[config.mk]
export PLATFORM = asap7
export DESIGN_NAME = jtag_tap_ctrl
export DESIGN_NICKNAME = d
export VERILOG_FILES = /design/src/rtl/jtag_tap_ctrl.sv
export SDC_FILE = /design/constraint.sdc
export NUM_CORES = 1
export LEC_CHECK = 0
export ABC_AREA = 1
export BUFFER_PORTS_ARGS = -buffer_cell BUFx4_ASAP7_75t_R
export CAP_MARGIN = 20
export CORE_ASPECT_RATIO = 0.7
export CORE_MARGIN = 1
export CORE_UTILIZATION = 45
export CORNER = TC
export DETAILED_ROUTE_END_ITERATION = 8
export GPL_TIMING_DRIVEN = 0
export SKIP_LAST_GASP = 1
export SLEW_MARGIN = 15
export SYNTH_ARGS = -nofsm -noshare
export SYNTH_HDL_FRONTEND = slang
export SYNTH_SLANG_ARGS = --single-unit
[constraint.sdc]
# times in ps, capacitances in fF
create_clock -name tck_i -period 310 [get_ports tck_i]
set_input_delay 62 -clock tck_i [delete_from_list [all_inputs] [get_ports tck_i]]
set_output_delay 62 -clock tck_i [all_outputs]
set_load 0.5 [all_outputs]
[src/rtl/jtag_tap_ctrl.sv]
// rtl/jtag_tap_ctrl.sv - IEEE 1149.1 TAP controller with IR, IDCODE DR and external bypass cell control
//
// Purpose:
//    Decodes TMS into the 16-state TAP FSM, owns the instruction register and
//    the 32-bit IDCODE data register, drives the shift/clock enables of the
//    external single-bit bypass cell and multiplexes the selected register
//    onto TDO on the falling edge of TCK.
//
// Ports:
//    tck_i       in   JTAG test clock
//    trst_i      in   TAP reset, asynchronous, active-high
//    tms_i       in   test mode select, sampled on posedge tck_i
//    tdi_i       in   serial data in
//    by_ser_i    in   serial output of the external bypass cell
//    tdo_o       out  serial data out (changes on negedge tck_i)
//    tdo_en_o    out  TDO output enable, high only in SHIFT_IR / SHIFT_DR
//    by_shift_o  out  bypass cell shift (1) / capture (0) select
//    by_clock_o  out  bypass cell clock enable
//    ir_o        out  current (updated) instruction
//    state_o     out  current TAP state encoding, for debug

module jtag_tap_ctrl #(
   parameter int                  IR_WIDTH   = 4,
   parameter logic [31:0]         IDCODE_VAL = 32'h0A5B_C3D1,
   parameter logic [IR_WIDTH-1:0] OP_IDCODE  = IR_WIDTH'(1),
   parameter logic [IR_WIDTH-1:0] OP_BYPASS  = '1
) (
   input  logic                tck_i,
   input  logic                trst_i,
   input  logic                tms_i,
   input  logic                tdi_i,
   input  logic                by_ser_i,
   output logic                tdo_o,
   output logic                tdo_en_o,
   output logic                by_shift_o,
   output logic                by_clock_o,
   output logic [IR_WIDTH-1:0] ir_o,
   output logic [3:0]          state_o
);

   // Standard 1149.1 state encodings so state_o matches common debug tooling.
   typedef enum logic [3:0] {
      S_TLR      = 4'hF,
      S_RTI      = 4'hC,
      S_SEL_DR   = 4'h7,
      S_CAP_DR   = 4'h6,
      S_SHIFT_DR = 4'h2,
      S_EXIT1_DR = 4'h1,
      S_PAUSE_DR = 4'h3,
      S_EXIT2_DR = 4'h0,
      S_UPD_DR   = 4'h5,
      S_SEL_IR   = 4'h4,
      S_CAP_IR   = 4'hE,
      S_SHIFT_IR = 4'hA,
      S_EXIT1_IR = 4'h9,
      S_PAUSE_IR = 4'hB,
      S_EXIT2_IR = 4'h8,
      S_UPD_IR   = 4'hD
   } tap_state_t;

   tap_state_t          r_state;
   logic [IR_WIDTH-1:0] r_ir;
   logic [IR_WIDTH-1:0] r_ir_shift;
   logic [31:0]         r_id_shift;
   logic                r_tdo;
   logic                r_tdo_en;

   logic                w_sel_idcode;
   logic                w_sel_bypass;

   // Only the IDCODE opcode selects IDCODE; BYPASS and every unrecognised
   // opcode fall through to the bypass cell.
   assign w_sel_idcode = (r_ir == OP_IDCODE);
   assign w_sel_bypass = (r_ir == OP_BYPASS) | ~w_sel_idcode;

   // TAP FSM plus IR / IDCODE shift registers, all on the rising TCK edge.
   // PAUSE and EXIT states fall into the default arm, so the shift registers
   // hold there.
   always_ff @(posedge tck_i or posedge trst_i) begin
      if (trst_i) begin
         r_state    <= S_TLR;
         r_ir       <= OP_IDCODE;
         r_ir_shift <= '0;
         r_id_shift <= '0;
      end else begin
         case (r_state)
            S_TLR:      r_state <= tms_i ? S_TLR      : S_RTI;
            S_RTI:      r_state <= tms_i ? S_SEL_DR   : S_RTI;
            S_SEL_DR:   r_state <= tms_i ? S_SEL_IR   : S_CAP_DR;
            S_SEL_IR:   r_state <= tms_i ? S_TLR      : S_CAP_IR;
            S_CAP_DR:   r_state <= tms_i ? S_EXIT1_DR : S_SHIFT_DR;
            S_SHIFT_DR: r_state <= tms_i ? S_EXIT1_DR : S_SHIFT_DR;
            S_EXIT1_DR: r_state <= tms_i ? S_UPD_DR   : S_PAUSE_DR;
            S_PAUSE_DR: r_state <= tms_i ? S_EXIT2_DR : S_PAUSE_DR;
            S_EXIT2_DR: r_state <= tms_i ? S_UPD_DR   : S_SHIFT_DR;
            S_UPD_DR:   r_state <= tms_i ? S_SEL_DR   : S_RTI;
            S_CAP_IR:   r_state <= tms_i ? S_EXIT1_IR : S_SHIFT_IR;
            S_SHIFT_IR: r_state <= tms_i ? S_EXIT1_IR : S_SHIFT_IR;
            S_EXIT1_IR: r_state <= tms_i ? S_UPD_IR   : S_PAUSE_IR;
            S_PAUSE_IR: r_state <= tms_i ? S_EXIT2_IR : S_PAUSE_IR;
            S_EXIT2_IR: r_state <= tms_i ? S_UPD_IR   : S_SHIFT_IR;
            S_UPD_IR:   r_state <= tms_i ? S_SEL_DR   : S_RTI;
            default:    r_state <= S_TLR;
         endcase

         case (r_state)
            S_TLR:      r_ir       <= OP_IDCODE;
            // Capture pattern ...01 lets a probe detect the IR length.
            S_CAP_IR:   r_ir_shift <= IR_WIDTH'(1);
            S_SHIFT_IR: r_ir_shift <= {tdi_i, r_ir_shift[IR_WIDTH-1:1]};
            S_UPD_IR:   r_ir       <= r_ir_shift;
            S_CAP_DR: begin
               if (w_sel_idcode) r_id_shift <= IDCODE_VAL;
            end
            S_SHIFT_DR: begin
               if (w_sel_idcode) r_id_shift <= {tdi_i, r_id_shift[31:1]};
            end
            default: ;
         endcase
      end
   end

   // TDO launches on the falling edge so the probe can sample it on the next
   // rising edge. Outside the shift states the driver is released and tdo_o
   // keeps its last value.
   always_ff @(negedge tck_i or posedge trst_i) begin
      if (trst_i) begin
         r_tdo    <= 1'b0;
         r_tdo_en <= 1'b0;
      end else begin
         case (r_state)
            S_SHIFT_IR: begin
               r_tdo    <= r_ir_shift[0];
               r_tdo_en <= 1'b1;
            end
            S_SHIFT_DR: begin
               r_tdo    <= w_sel_idcode ? r_id_shift[0] : by_ser_i;
               r_tdo_en <= 1'b1;
            end
            default: r_tdo_en <= 1'b0;
         endcase
      end
   end

   // Bypass cell: clocked in CAP_DR with shift low (loads 0), then shifts TDI
   // in SHIFT_DR. That one register stage is the single TCK of bypass delay.
   assign by_shift_o = w_sel_bypass & (r_state == S_SHIFT_DR);
   assign by_clock_o = w_sel_bypass & ((r_state == S_CAP_DR) | (r_state == S_SHIFT_DR));

   assign tdo_o    = r_tdo;
   assign tdo_en_o = r_tdo_en;
   assign ir_o     = r_ir;
   assign state_o  = r_state;

endmodule

==> flow_summary.toml, run 1 <==
[floorplanning]
die_y_microns = 9.043
coreArea_sq_um = 67.43
die_area_sq_um = 109.1
num_rows = 25
ioPinCount = 17
dieWidth_microns = 12.06
start_util = 0.4729

[synthesis]
synth_top_area_frac = 0.5469
ys.flop_type = "DFFASRHQNx1"
synth_most_common_cell = "DFFASRHQNx1"
synth_top_cell_by_area = "DFFASRHQNx1"
ys_warn_count = 1
synth_seq_area_share = 0.5469
synth_area_leaders = "DFFASRHQNx1 55%, OAI22x1 11%, AOI21x1 7.0%"
avgSynthCellArea_sq_um = 0.1644
syn_inst = 194
ys_top_cells_by_count = "46 x DFFASRHQNx1, 32 x INVx1, 23 x OAI22x1, 22 x NOR2x1, 19 x AOI21x1"
syn_area_sq_um = 31.89
synth.distinct_cells = 24
synth_seq_cells = 46
synthArstFlopShare = 1.000

[finish]
nets = 290
drive_gt1_frac = 0.2552
syn_to_final_growth_pct = 25.70
stdcell_area_sq_um = 40.08
final_core_util = 0.5944
n_antenna_cell = 0

[placement]
hpwl_microns = 348.6
globalplace.congestion = 0.5141
portBuffers = 16
place_area_sq_um = 37.03

[power]
powerDensity_nw_per_um2 = 20290
p_leak_nw = 27.36
peakVddDrop_mv = 6.866

[run_status]
violations = "negative setup slack"
status = "complete, but fails checks"

[worst_setup_path]
cp-end-kind = "primary output"
worstPathRequired_ps = 248
path_max_fanout = 2
slowest_delay_ps = 55
criticalPathCategory = "reg -> out"
crit_path_start_kind = "flip-flop"
arrival_ps = 314
critPathSlowestCell = "DFFASRHQNx1"
cp_top_family = "flip-flops"
cp_num_buf_inv = 2
path_cells = "INVx1 -> BUFx4f"

[grt]
grt_max_degree = 47
grt_usage = 0.06073
grt_pass1_vias = 1754
grt_pass1_wl_microns = 828
globalRouteOverflowTotal = 0

[flow_run]
drv_cap = 0

[clocking]
clock-sinks = 46
numCtsBuffers = 5
postCtsHoldBufs = 0
cts_tree = "done"
ctsLongestPathBuffers = 2
cts.htree.levels = 2
clock_latency_ps = 62
clkTransAtPathRegs_ps = 42
clock_tree.root_cell = "BUFx2"

[route]
routed_via_density = 5.676
drt_iter0_drc = 20
post_drt_wl_per_cell_microns = 1.455
antenna_left = 0
drc = 0
vias = 1907
firstDrtPassIters = 3
wl_microns = 489

[timing]
relSlewSlack = 0.3241
finalClockSkew_ps = 10.81
hold_viol = 0
worst_slew_pin_slew_ps = 216.3
setup_viol = 4
fin_ws_ps = -65.79
grt_setup_unrepaired = "yes"
drv_slew = 0

[worst_hold_path]
hold_class = "in -> reg"
## flip-flops by register name (all words and copies together), names as in the netlist
name	count
tdo_o	1
ir_o	4
tdo_en_o	1
state_o	4
r_id_shift	32
r_ir_shift	4
## per-layer routing
| metal | vias to the layer above | routed length [microns] | global-route usage |
|---|---|---|---|
| M1 | 753 | - | - |
| M2 | 1078 | 238 | 0.1546 |
| M3 | 56 | 210 | 0.1034 |
| M4 | 20 | 22 | 0.01812 |
| M5 | 0 | 17 | 0.02287 |
| M6 | 0 | 0 | 0 |
| M7 | - | 0 | 0 |
## where the power goes
group | switching [W] | total (W) | internal, W | leakage, nW
Sequential | 0.0000602 | 0.000320 | 0.000260 | 7.70
Clock | 0.0000578 | 0.0000961 | 0.0000383 | 0.912
Combinational | 0.000206 | 0.000397 | 0.000192 | 18.7
Total | 0.000324 | 0.000813 | 0.000490 | 27.4
## worst min-delay path, delay by kind of cell
kind	cells	cell delay [ps]
buffers and inverters	1	24
AO/OA/AOI/OAI	1	14
AND/OR/NAND/NOR	1	9
## logic make-up (layout without fill, tap and decap cells)
kind of cell / count (synthesis) / count (layout) / synth area share
compound gates: 51 / 51 / 0.2048
buf+inv: 45 / 92 / 0.08688
flops: 46 / 46 / 0.5469
other cells: 1 / 46 / 0.001372
simple gates: 51 / 51 / 0.1600
## cell type report
type	count	area (sq um)
clock inverter	3	0.1604
multi-input combinational	102	11.87
clock buffer	7	0.6853
buffer	8	1.079
sequential	46	17.44
inverter	36	1.764
tap	50	1.458
tie	46	2.012
timing repair buffer	38	3.616
fill	369	27.35
## cell usage in the layout, fill, tap and decap left out, drive strengths merged
cell type	instances
TIEHI	46
INV	39
NOR2	25
AND2	2
AO21	2
OAI22	23
BUF	53
AOI21	19
DFFASRHQN	46
NOR3	1
NAND2	16
OAI21	5
AND3	2
OA21	2
OR3	2
NAND3	3
## timing repair
item                                    4_1_cts  5_1_grt
resized for setup                             7        3
endpoints found under the setup margin        6        6
pin swaps                                     2        4
setup buffers                                15        7
## metrics by stage
step                      total power, W  setup WS [ps]  TNS (ps)  hold slack (ps)  cells
after floorplan                0.0005838         -33.21    -34.49            54.09    239
final                          0.0008134         -65.79    -146.4            29.84    336
after CTS                      0.0007941         -67.38    -152.4            27.90    329
after detailed placement       0.0006503         -46.52    -58.28            55.61    305
after global placement         0.0006482         -48.73    -69.30            56.13    305
after global routing           0.0008462         -75.02    -176.7            25.23    336
## worst paths after layout
check                      cells past startpoint             end  slack [ps]            from
min reg2reg                                    1  r_id_shift[28]          52  r_id_shift[29]
max                                            2           tdo_o         -66           tdo_o
max in group asynchronous                      2           tdo_o          56          trst_i
max reg2reg                                    6           tdo_o         -18      state_o[1]
min                                            3      state_o[1]          30           tms_i
min in group asynchronous                      2         ir_o[1]          54          trst_i
Power figures use the tool's default switching activity.
==> run 2: changes to the inputs <==
- REMOVE_ABC_BUFFERS: not set -> 1
==> flow_summary.toml, run 2 (synthesis results as in run 1) <==
[run_status]
status = "complete, but fails checks"
violations = "negative setup slack"

[worst_setup_path]
rr_startpoint = "state_o[1]"
path_max_fanout = 2
arrival_ps = 316
timing.rr.end = "tdo_o"
slowest_delay_ps = 60
worstPathRequired_ps = 248
critPathSlowestCell = "DFFASRHQNx1"
path_cells = "INVx2 -> BUFx6f"
crit_path_start_kind = "flip-flop"
criticalPathCategory = "reg -> out"
r2r_setup_slack_ps = -17
cp-end-kind = "primary output"
r2r_cells = 5

[clocking]
cts.htree.levels = 2
numCtsBuffers = 5
clock-sinks = 46
cts_tree = "done"
ctsLongestPathBuffers = 2
clkTransAtPathRegs_ps = 44
clock_tree.root_cell = "BUFx2"
postCtsHoldBufs = 0
clock_latency_ps = 62

[placement]
globalplace.congestion = 0.5417
portBuffers = 16
dp_slack_ps = -75.04
place_area_sq_um = 36.28
hpwl_microns = 332.5

[power]
p_seq_frac = 0.410
p_sw_frac = 0.4116
p_int_w = 0.0004692
p_leak_nw = 26.69
p_clk_frac = 0.104
peakVddDrop_mv = 5.539
powerDensity_nw_per_um2 = 19950
switchingPower_w = 0.0003282
finalPower_w = 0.0007974
combinationalPowerShare = 0.486

[floorplanning]
ioPinCount = 17
num_rows = 25
die_y_microns = 9.043
dieWidth_microns = 12.06
coreArea_sq_um = 67.43
start_util = 0.4729
die_area_sq_um = 109.1

[finish]
n_antenna_cell = 0
largest_reg_flops = 32
regMostFlops = "r_id_shift"
stdcell_area_sq_um = 39.96
drive_gt1_frac = 0.2604
nets = 292
fillers = 352
final_cell_mix = "46 x DFFASRHQNx1, 46 x TIEHIx1, 31 x INVx1, 30 x BUFx3, 23 x OAI22x1"
syn_to_final_growth_pct = 25.33

[timing]
fin_ws_ps = -67.84
worst_slew_pin_slew_ps = 199.6
timing.hold.ws_ps = 25.25
drv_slew = 0
setup_viol = 4
finalClockSkew_ps = 10.90
relSlewSlack = 0.3764
grt_setup_unrepaired = "yes"
hold_viol = 0

[route]
drt_iter0_drc = 59
post_drt_wl_per_cell_microns = 1.533
firstDrtPassIters = 2
routed_via_density = 5.867
antenna_left = 0
wl_microns = 518
drc = 0
vias = 1983

[grt]
grt_pass1_wl_microns = 872
grt_max_degree = 26
grt_pass1_vias = 1810
grt_usage = 0.06279
globalRouteOverflowTotal = 0

[flow_run]
drv_cap = 0

[worst_hold_path]
hold_class = "in -> async"
-- run 2: cell types whose count changed in the layout (fill, tap and decap cells not counted) --
cell and change:
INVx5 -1, INVx3 -1, NAND2x1 +1, INVx1 -1
INVx4 +2, INVx2 +2, BUFx10 -1, BUFx4f -3
BUFx2 +1, BUFx6f -5, BUFx16f +1, BUFx3 +7
-- run 2: worst max path at each step --
stage,cells after the start,end,start
after floorplan,5,tdo_o,state_o[1]
after global placement,2,tdo_o,trst_i
after detailed placement,5,tdo_o,state_o[1]
after CTS,2,tdo_o,tdo_o
after global routing,2,tdo_o,tdo_o
final,2,tdo_o,tdo_o
-- run 2: layout make-up --
| class | count | area, sq um | share of cell area |
|---|---|---|---|
| inverters | 36 | 1.750 | 0.04378 |
| multi-input cells | 103 | 11.96 | 0.2992 |
| tie cells | 46 | 2.012 | 0.05035 |
| repair buffers | 47 | 4.666 | 0.1167 |
| flip-flops and latches | 46 | 17.44 | 0.4363 |
| clock buffers | 6 | 0.4374 | 0.01094 |
| well taps | 50 | 1.458 | 0.03648 |
| clock inverters | 4 | 0.2479 | 0.006202 |
-- run 2: power groups by stage --
stage	sequential, W	combinational [W]	clock [W]
floorplan	0.000337	0.000223	0.00000216
global placement	0.000346	0.000279	0.00000216
detailed placement	0.000345	0.000282	0.00000216
CTS	0.000328	0.000364	0.0000857
global route	0.000332	0.000407	0.0000908
finish	0.000327	0.000387	0.0000831
-- run 2: repair_timing --
item                                    in CTS  in global routing
cloned                                       1                  0
gates resized for setup                      9                  1
endpoints found under the setup margin      21                 10
pin swaps                                    6                  4
setup buffers                               19                 11
-- run 2: metrics by stage --
step           std cells  utilization  setup TNS, ps
5_1_grt              338       0.5926         -179.4
4_1_cts              327       0.5782         -157.7
6_report             338       0.5926         -149.6
3_3_place_gp         297       0.5330         -796.5
2_1_floorplan        231            -         -130.9
3_5_place_dp         298       0.5379         -545.0
-- run 2: worst max-delay path, delay by kind of cell, from the launching register on --
kind	cells	cell delay [ps]
buffers and inverters	2	31
DFF	1	60
-- run 2: per-layer routing --
layer  global-route usage  routed length (microns)
M6                      0                        0
M2                 0.1674                      250
M4                0.02029                       33
M5                0.01565                        9
M7                      0                        0
M3                 0.1049                      225
==> run 3: changes to the inputs <==
- BUFFER_PORTS_ARGS: -buffer_cell BUFx4_ASAP7_75t_R -> not set
- DONT_BUFFER_PORTS: not set -> 1
==> flow_summary.toml, run 3 (synthesis results as in run 1) <==
[clocking]
clock-sinks = 46
clock_tree.root_cell = "BUFx2"
cts.htree.levels = 2
ctsLongestPathBuffers = 2
clock_latency_ps = 62
clkTransAtPathRegs_ps = 43
numCtsBuffers = 5
cts_tree = "done"

[floorplanning]
dieWidth_microns = 12.06
die_y_microns = 9.043
coreArea_sq_um = 67.43
die_area_sq_um = 109.1
start_util = 0.4729
num_rows = 25
ioPinCount = 17

[placement]
hpwl_microns = 349.8
globalplace.congestion = 0.5268
place_inst = 283
portBuffers = 0

[route]
m4_length_microns = 32
firstDrtPassIters = 3
routed-wl-m3_microns = 222
vias = 1871
routed_via_density = 6.075
drt_iter0_drc = 32
antenna_left = 0
post_drt_wl_per_cell_microns = 1.653
wl_m2_microns = 241
wl_microns = 509
drc = 0

[power]
powerDensity_nw_per_um2 = 19420
p_leak_nw = 22.31
peakVddDrop_mv = 4.915

[worst_setup_path]
path_max_fanout = 2
crit_path_start_kind = "flip-flop"
arrival_ps = 297
r2r_setup_slack_ps = -29
worstPathRequired_ps = 248
cp_top_family = "flip-flops"
cp_num_buf_inv = 1
critPathSlowestCell = "DFFASRHQNx1"
cp-end-kind = "primary output"
slowest_delay_ps = 55
criticalPathCategory = "reg -> out"
path_cells = "INVx1"

[grt]
grt_max_degree = 26
grt_pass1_vias = 1658
grt_usage = 0.06220
globalRouteOverflowTotal = 0
grt_pass1_wl_microns = 838

[finish]
final_cell_mix = "46 x DFFASRHQNx1, 46 x TIEHIx1, 32 x INVx1, 23 x OAI22x1, 21 x NOR2x1"
n_antenna_cell = 0
nets = 262
regMostFlops = "r_id_shift"
syn_to_final_growth_pct = 16.55
fin_cells = 308
largest_reg_flops = 32
drive_gt1_frac = 0.1667
fillers = 364

[timing]
finalClockSkew_ps = 10.73
timing.hold.ws_ps = 3.999
grt_setup_unrepaired = "yes"
worst_slew_pin_slew_ps = 196.7
relSlewSlack = 0.3853
fin_ws_ps = -48.90
setup_viol = 3
hold_viol = 0
drv_slew = 0

[run_status]
violations = "negative setup slack"
status = "complete, but fails checks"

[worst_hold_path]
hold_class = "in -> reg"

[flow_run]
drv_cap = 0
[run 3: final timing paths]
check | from | to | cells after the start
max in group asynchronous | trst_i | tdo_o | 5
worst max-delay path | tdo_o | tdo_o | 1
worst min-delay path | tdi_i | r_ir_shift[3] | 2
min in group asynchronous | trst_i | state_o[2] | 3
worst max register to register | state_o[0] | tdo_o | 4
worst min register to register | r_id_shift[29] | r_id_shift[28] | 1
[run 3: cell type report]
cell class	count	area [sq um]	share of cell area
Tie cell	46	2.012	0.05414
Multi-Input combinational cell	103	11.84	0.3186
Timing Repair Buffer	17	1.852	0.04982
Sequential cell	46	17.44	0.4692
Clock inverter	4	0.2624	0.007062
Inverter	36	1.735	0.04668
Tap cell	50	1.458	0.03923
Clock buffer	6	0.5686	0.01530
[run 3: power by group]
group / total (W) / leakage (nW) / internal, W / switching (W)
clock network: 0.0000957 / 0.904 / 0.0000346 / 0.0000611
logic: 0.000299 / 13.7 / 0.000117 / 0.000182
registers: 0.000327 / 7.70 / 0.000260 / 0.0000671
[run 3: repair_timing]
action                                  in CTS  in global routing
cloned                                       1                  0
hold endpoints to repair                     4                  3
endpoints found under the setup margin      20                  4
resized for setup                            1                  1
hold buffers                                 2                  1
setup buffers                                6                  6
pin swaps                                    1                  1
[run 3: through the flow]
step	cell area, sq um	util	setup TNS (ps)	power, W	worst slack (ps)
floorplan	32.85	-	-130.9	0.0005619	-59.10
global placement	34.31	0.5088	-702.8	0.0005922	-75.41
detailed placement	34.90	0.5176	-560.9	0.0005969	-74.81
CTS	36.51	0.5414	-130.9	0.0007095	-51.47
global route	37.16	0.5511	-149.3	0.0007516	-56.59
finish	37.16	0.5511	-124.2	0.0007218	-48.90
[run 3: worst register-to-register path, delay by kind of cell (launching register included)]
family	cells	stage delay, ps
AO/OA/AOI/OAI	2	33
flip-flops	1	88
AND/OR/NAND/NOR	2	56
[run 3: layer usage]
metal  share of wire  GRT usage
M7                 0          0
M6                 0          0
M5             0.026    0.01966
M4             0.063    0.02210
M3              0.44     0.1040
M2              0.47     0.1604
